<file path="config.mk">
export PLATFORM = ihp-sg13g2
export DESIGN_NAME = mul_share_arbiter
export DESIGN_NICKNAME = d
export VERILOG_FILES = /design/src/rtl/mul_arb_pkg.sv /design/src/rtl/mul_rr_pick.sv /design/src/rtl/multiplier_8bit.sv /design/src/rtl/mul_share_arbiter.sv
export SDC_FILE = /design/constraint.sdc
export NUM_CORES = 1
export LEC_CHECK = 0
export BUFFER_PORTS_ARGS = -buffer_cell sg13g2_buf_4
export CAP_MARGIN = 30
export CORE_MARGIN = 24
export CORE_UTILIZATION = 45
export DETAILED_ROUTE_END_ITERATION = 8
export PLACE_DENSITY = 0.82
export SETUP_SLACK_MARGIN = 0.05
export SYNTH_ARGS = -nofsm -noshare
export SYNTH_HDL_FRONTEND = slang
export SYNTH_SLANG_ARGS = --single-unit
</file>
<file path="constraint.sdc">
create_clock -name clk -period 1.6 [get_ports clk]
set_clock_uncertainty 0.1 [all_clocks]
set_input_delay 0.16 -clock clk [delete_from_list [all_inputs] [get_ports clk]]
set_output_delay 0.16 -clock clk [all_outputs]
set_load 0.05 [all_outputs]
</file>
<file path="src/rtl/mul_arb_pkg.sv">
// Shared constants and the FSM state type for the shared-multiplier arbiter.
package mul_arb_pkg;

  localparam int unsigned DATA_W = 8;
  localparam int unsigned CNT_W  = 4;

  typedef enum logic [1:0] {
    IDLE = 2'd0,
    CALC = 2'd1,
    RESP = 2'd2
  } state_t;

endpackage

</file>
<file path="src/rtl/mul_rr_pick.sv">
// Round-robin picker: first requester with req set, scanning from last+1 with wrap.
module mul_rr_pick #(
  parameter  int unsigned N  = 4,
  localparam int unsigned IW = $clog2(N)
) (
  input  logic [N-1:0]  req,
  input  logic [IW-1:0] last,
  output logic [N-1:0]  gnt_onehot,
  output logic [IW-1:0] gnt_idx,
  output logic          any
);

  logic [IW-1:0] pos;

  // Walk the N positions after last; the first set request wins.
  always_comb begin
    gnt_onehot = '0;
    gnt_idx    = '0;
    any        = 1'b0;
    pos        = '0;
    for (int unsigned k = 1; k <= N; k++) begin
      pos = IW'((32'(last) + k) % N);
      if (!any && req[pos]) begin
        any             = 1'b1;
        gnt_onehot[pos] = 1'b1;
        gnt_idx         = pos;
      end
    end
  end

endmodule

</file>
<file path="src/rtl/multiplier_8bit.sv">
// Combinational 8x8 multiplier; the product is truncated to the low 8 bits.
module multiplier_8bit
  import mul_arb_pkg::*;
(
  input  logic [DATA_W-1:0] a,
  input  logic [DATA_W-1:0] b,
  output logic [DATA_W-1:0] product
);

  // Self-determined 8-bit multiply drops everything above bit 7.
  assign product = a * b;

endmodule

</file>
<file path="src/rtl/mul_share_arbiter.sv">
// Shares one combinational multiplier among NUM_REQ requesters, round-robin,
// with a valid/ready response port carrying the product and requester id.
module mul_share_arbiter
  import mul_arb_pkg::*;
#(
  parameter  int unsigned NUM_REQ = 4,
  parameter  int unsigned MUL_LAT = 1,
  localparam int unsigned ID_W    = $clog2(NUM_REQ)
) (
  input  logic                      clk,
  input  logic                      rst_n,
  input  logic [NUM_REQ-1:0]        req_valid,
  input  logic [NUM_REQ*DATA_W-1:0] req_a,
  input  logic [NUM_REQ*DATA_W-1:0] req_b,
  output logic [NUM_REQ-1:0]        req_ready,
  output logic                      resp_valid,
  output logic [ID_W-1:0]           resp_id,
  output logic [DATA_W-1:0]         resp_product,
  input  logic                      resp_ready,
  output logic                      busy,
  output logic [15:0]               op_count
);

  state_t              state;
  logic [DATA_W-1:0]   a_q, b_q, prod_q, mul_p;
  logic [ID_W-1:0]     id_q, last_grant, gnt_idx;
  logic [NUM_REQ-1:0]  gnt_onehot;
  logic                gnt_any;
  logic [CNT_W-1:0]    cnt;
  logic [DATA_W-1:0]   a_arr [NUM_REQ];
  logic [DATA_W-1:0]   b_arr [NUM_REQ];

  // Unpack the flat operand buses into per-requester lanes.
  for (genvar i = 0; i < NUM_REQ; i++) begin : g_lane
    assign a_arr[i] = req_a[i*DATA_W +: DATA_W];
    assign b_arr[i] = req_b[i*DATA_W +: DATA_W];
  end

  mul_rr_pick #(.N(NUM_REQ)) u_pick (
    .req        (req_valid),
    .last       (last_grant),
    .gnt_onehot (gnt_onehot),
    .gnt_idx    (gnt_idx),
    .any        (gnt_any)
  );

  multiplier_8bit u_mul (
    .a       (a_q),
    .b       (b_q),
    .product (mul_p)
  );

  // Grant is same-cycle and only offered while idle and out of reset.
  assign req_ready    = (rst_n && state == IDLE) ? gnt_onehot : '0;
  assign resp_id      = id_q;
  assign resp_product = prod_q;

  // Arbitration FSM with operand, result, settle-counter and op-counter registers.
  always_ff @(posedge clk or negedge rst_n) begin
    if (!rst_n) begin
      state      <= IDLE;
      a_q        <= '0;
      b_q        <= '0;
      prod_q     <= '0;
      id_q       <= '0;
      last_grant <= ID_W'(NUM_REQ - 1);
      cnt        <= '0;
      resp_valid <= 1'b0;
      busy       <= 1'b0;
      op_count   <= '0;
    end else begin
      case (state)
        IDLE: begin
          if (gnt_any) begin
            a_q        <= a_arr[gnt_idx];
            b_q        <= b_arr[gnt_idx];
            id_q       <= gnt_idx;
            last_grant <= gnt_idx;
            cnt        <= CNT_W'(MUL_LAT);
            busy       <= 1'b1;
            state      <= CALC;
          end
        end
        CALC: begin
          cnt <= cnt - CNT_W'(1);
          if (cnt == CNT_W'(1)) begin
            prod_q     <= mul_p;
            resp_valid <= 1'b1;
            state      <= RESP;
          end
        end
        RESP: begin
          if (resp_ready) begin
            op_count   <= op_count + 16'd1;
            resp_valid <= 1'b0;
            busy       <= 1'b0;
            state      <= IDLE;
          end
        end
        default: state <= IDLE;
      endcase
    end
  end

endmodule

</file>
== Word level (Yosys, flattened, before mapping) ==
Cells that the tools add are included.

* Register bits: 52
* Input port bits: 71
* Output and inout port bits: 32
* Logic and storage cells: 104

* Add/sub/neg operators: 6
* Multipliers: 1
* Magnitude comparators: 9
* Equal/unequal tests: 6
* Mux-type cells: 46
* Bitwise operators: 4
* Reductions and logical operators: 22

{| class="wikitable"
|+ Operators with widths
! kind !! count
|-
| 8-bit binary-select mux with 2-bit select || 2
|-
| 8-bit two-way mux || 4
|-
| 4-bit two-way mux || 6
|-
| 16-bit by 1-bit adder with 16-bit output (second input constant) || 1
|-
| 1-bit two-way mux || 15
|-
| 2-bit two-way mux || 7
|-
| 2-bit by 3-bit < comparator with 1-bit output (second input constant) || 4
|-
| 4-bit bitwise OR || 3
|-
| 3-bit AND reduction || 3
|-
| 1-bit binary-select mux with 2-bit select || 4
|-
| 1-bit demux with 2-bit select || 4
|-
| 2-bit by 1-bit greater-or-equal comparator with 1-bit output (second input constant) || 4
|-
| 1-bit logical AND || 8
|-
| 8-bit by 8-bit multiplier with 8-bit output || 1
|-
| 4-bit one-hot mux with 2 select lines || 1
|-
| 2-bit AND reduction || 4
|-
| 2-bit inequality test (second input constant) || 3
|-
| 2-bit one-hot mux with 3 select lines || 1
|-
| 2-bit nonzero test || 3
|-
| 2-bit by 1-bit adder with 2-bit output (second input constant) || 2
|-
| 2-bit adder (second input constant) || 2
|-
| 4-bit by 1-bit == test with 1-bit output (second input constant) || 1
|-
| 1-bit one-hot mux with 2 select lines || 2
|-
| 4-bit by 1-bit subtractor with 4-bit output (second input constant) || 1
|-
| other kinds (6) || 8
|}

== Logic depth before layout (Yosys ltp) ==
* Depth after elaboration: 17
* Gate-level depth with buffers: 12

== Modules after synthesis ==
Synthesis repeated with hierarchy kept, for this count alone.

* Cell total of the unflattened synthesis: 383
* Area, all modules: 6587.8 um^2

{| class="wikitable"
|+ Modules (own cells, without submodules)
! module !! times used !! cells each !! area an instance (um^2) !! seq. area each (um^2)
|-
| mul_share_arbiter || 1 || 190 || 4557.7 || 2547.4
|-
| multiplier_8bit || 1 || 156 || 1687.3 || 0.0
|-
| mul_rr_pick || 1 || 37 || 342.9 || 0.0
|}

== Worst setup path before layout ==
Ideal clock, no wire load.

* Path type: reg-to-reg
* Start: reg op_count[0]
* End: reg op_count[15]
* Library setup time: 129 ps
* Arrival: 1553 ps
* Required time: 1371 ps
* Setup slack: -182 ps
* Stages on the path, launching flop included: 11
* Path buffers: 1
* Cells stage by stage: dfrbpq_1 -> nand3_1 -> nor2_2 -> and4_1 -> nand3_1 -> nor2_2 -> and2_1 -> and3_1 -> buf_2 -> nand4_1 -> xnor2_1

* Cells in the longest elaborated chain, start to end: 1

{| class="wikitable"
|+ Ends and longest elaborated chain
! item !! line !! source
|-
| start: declaration || mul_share_arbiter.sv:21 || <nowiki>output logic [15:0] op_count</nowiki>
|-
| start signal: assignment || mul_share_arbiter.sv:94 || <nowiki>op_count <= op_count + 16'd1;</nowiki>
|-
| 16-bit by 1-bit adder with 16-bit output || mul_share_arbiter.sv:94 ||
|}

Every way passes these cells.
A chain may end at the register's enable or synchronous reset.

== Worst setup path after layout ==
* Start: reg b_q[2]
* End: reg prod_q[7], in the netlist resp_product[7]

* Cells in the longest elaborated chain, start to end: 1

{| class="wikitable"
|+ Ends and longest elaborated chain
! item !! line !! source
|-
| start: declaration || mul_share_arbiter.sv:25 || <nowiki>logic [DATA_W-1:0] a_q, b_q, prod_q, mul_p;</nowiki>
|-
| start signal: assignment || mul_share_arbiter.sv:76 || <nowiki>b_q <= b_arr[gnt_idx];</nowiki>
|-
| 8-bit by 8-bit multiplier with 8-bit output || multiplier_8bit.sv:11 || <nowiki>assign product = a * b;</nowiki>
|-
| end signal: assignment || mul_share_arbiter.sv:87 || <nowiki>prod_q <= mul_p;</nowiki>
|-
| end: declaration || mul_share_arbiter.sv:25 ||
|}

Every way passes these cells.

==> impl_metrics.yaml <==
critical_path:
  arrival_ns: 1.78
  crit_path_end_kind: "flip-flop"
  path_class: "reg2reg"
  cp_max_fo: 8
  startpoint_type: "flip-flop"
  cp.required_ns: 1.62
timing:
  period_share_pct: 110
  drv_fanout: 0
  setup_viol: 3
  rsz0062_at_grt: "true"
  finalCriticalPeriod_ns: 1.76
  layout_setup_ws_ns: -0.165
  relSlewSlack_pct: 91.0
  hold_slack_ns: 0.0475
  tightestPinTransition_ns: 0.226
  slew_viol_final: 0
  hold_viol_final: 0
  fmax_ghz: 0.567
cts:
  cts_max_level: 3
  clk_pin_slew_ns: 0.06
  cts_sinks: 52
  cts_tree: "done"
  cts_root_buf: "buf_4"
  clk_latency_ns: 0.23
  clk_path_buf_depth: 2
  cts_buffers: 9
route:
  ant_nets: 0
  dr_wl_metal4_um: 570
  routed.top_layer: "Metal4"
  wirelength_metal2_um: 7640
  drt_wl_total_um: 15000
  drc: 0
  vias: 3599
  wire_per_inst_um: 23.6
  wl_metal3_um: 6810
  avgViaCountPerCell: 5.65
  drt_iter0_drc: 159
  drtPass1Iterations: 4
yosys:
  syn_nets: 484
  syn_inst: 413
  yosysWarnings: 1
  seq_area_frac_synth_pct: 37.2
  netlist_area_mm2: 0.00684
  ys_ff_latch: 52
  synth-main-ff-cell: "dfrbpq_1"
  avgSynthCellArea_um2: 16.6
  yosysUniqueCellTypes: 34
layout:
  layout_common_cells: "116 x buf_1, 114 x buf_4, 60 x nand2_1, 44 x xnor2_1, 43 x dfrbpq_1"
  areaGrowthSynthToFinish_pct: 35.3
  final_cell_count_no_fill: 637
  drive_above_1_share_pct: 25.4
  multiInputGateArea_mm2: 0.00388
  n_antenna_cell: 0
  nets: 705
  fillers: 722
  final_common_cell: "buf_1"
  seq_area_mm2: 0.00256
power_and_ir_drop:
  p_int_uw: 5510
  p_per_area_mw_per_mm2: 962
  irDropWorstVdd_mv: 24.9
  switchingPower_uw: 3390
  seqPwrFrac_pct: 30.4
  p_leak_uw: 0.391
  p_clk_share_pct: 5.8
  comb_power_share_pct: 63.9
  sw_frac_of_total_pct: 38.1
outcome:
  violations: "setup timing"
  run_status: "finished, violations left"
floorplanning:
  die_area_mm2: 0.0293
  start_util_pct: 47.5
  die_x_um: 171
  design.core.area_mm2: 0.0144
  die_height_um: 171
  rows: 31
  ios: 103
  taps: 0
placement:
  pre_cts_slack_ns: -0.157
  gp_congestion: 0.582
  post-place-cells: 600
  io_buffers: 102
  hpwl_um: 12400
global_route:
  grt.overflow.total: 0
  grt_first_pass_wirelength_um: 23400
  antenna_found_initial: 0
  grt_pass1_vias: 3703
  grt_max_degree: 9
  grtUsageTotal_pct: 6.86
hold_path:
  hp-class: "in2reg"
flow_run:
  drv_cap: 0
==> kinds of logic after synthesis <==
kind of cell / count (synthesis) / synth area share [%]
AOI/OAI and AO/OA: 69 / 9.76
xor gates and xnor gates: 56 / 11.9
buffers and inverters: 41 / 6.84
DFF: 52 / 37.2
muxes: 33 / 13.4
and+or+nand+nor: 162 / 20.8
==> worst max-delay path, stage by stage, from the launching register on <==
cell and delay [ns]:
dfrbpq_2 0.25, a22oi_1 0.10, o21ai_1 0.15, xnor2_1 0.13, buf_2 0.11, o21ai_1 0.10
and4_1 0.13, nor4_2 0.18, a22oi_1 0.10, o21ai_1 0.12, xnor2_1 0.11, o21ai_1 0.06
==> power groups by stage <==
| stage | Sequential (uW) | Clock (uW) | Combinational [uW] |
|---|---|---|---|
| after floorplan | 2870 | 0 | 3900 |
| after global placement | 2700 | 0 | 5240 |
| after detailed placement | 2720 | 0 | 5420 |
| after CTS | 2690 | 527 | 5570 |
| after global routing | 2750 | 569 | 6250 |
| final | 2700 | 514 | 5690 |
==> path summary, 6_finish.rpt <==
kind | start | to | slack [ns] | cells past startpoint
max | b_q[2]$_DFFE_PN0P_ | resp_product[7]$_DFFE_PN0P_ | -0.16 | 11
min | resp_ready | op_count[1]$_DFFE_PN0P_ | 0.05 | 3
max reg2reg | b_q[2]$_DFFE_PN0P_ | resp_product[7]$_DFFE_PN0P_ | -0.16 | 11
min reg2reg | resp_product[7]$_DFFE_PN0P_ | resp_product[7]$_DFFE_PN0P_ | 0.19 | 2
max in group asynchronous | rst_n | op_count[3]$_DFFE_PN0P_ | 0.85 | 3
min in group asynchronous | rst_n | a_q[4]$_DFFE_PN0P_ | 0.24 | 2
==> synth_stat cells (all sizes together) (5+ instances only) <==
library cell | count | area share [%]
inv | 11 | 0.88
mux4 | 16 | 8.9
xor2 | 12 | 2.5
nand2b | 8 | 1.1
nand4 | 12 | 1.9
buf | 30 | 6.0
a22oi | 6 | 0.95
dfrbpq | 52 | 37
xnor2 | 44 | 9.3
and2 | 13 | 1.7
or2 | 6 | 0.80
nor2 | 21 | 2.3
and4 | 6 | 1.3
nand3 | 11 | 1.5
a21oi | 19 | 2.5
nand2 | 67 | 7.3
nor2b | 5 | 0.72
o21ai | 37 | 4.9
mux2 | 17 | 4.5
==> sequential cells by signal, indices dropped and copies added (netlist names) <==
signal and cells:
a_q 8, b_q 8, busy 1, cnt 4, last_grant 2, op_count 16
resp_id 2, resp_product 8, resp_valid 1, state 2
==> cell type report <==
type | instances | area share (%)
clock buffers | 10 | 1.49
multi-input cells | 320 | 41.9
repair buffers | 240 | 28.0
inverters | 11 | 0.647
clock inverters | 4 | 0.235
flip-flops and latches | 52 | 27.7
==> timing repair <==
action	CTS	global route
pin swaps	12	24
endpoints found under the setup margin	5	20
endpoints found under the hold margin	1	0
resized for setup	7	14
hold buffers	1	0
setup buffers	13	11
==> per-stage QoR <==
stage               area (um2)  TNS, ns  power (uW)  utilization (%)
floorplan                 6880   -0.298        6770                -
global placement          8840   -0.177        7940             61.4
detailed placement        8840   -0.310        8140             61.4
CTS                       9140   -0.334        8790             63.5
global route              9260   -0.754        9580             64.3
finish                    9260   -0.368        8900             64.3
==> metal layers <==
| metal | vias up | global-route usage [%] |
|---|---|---|
| Metal4 | 0 | 0 |
| Metal3 | 96 | 11.1 |
| Metal1 | 1933 | - |
| Metal5 | - | 0 |
| Metal2 | 1570 | 16.9 |
Power figures use the tool's default switching activity.
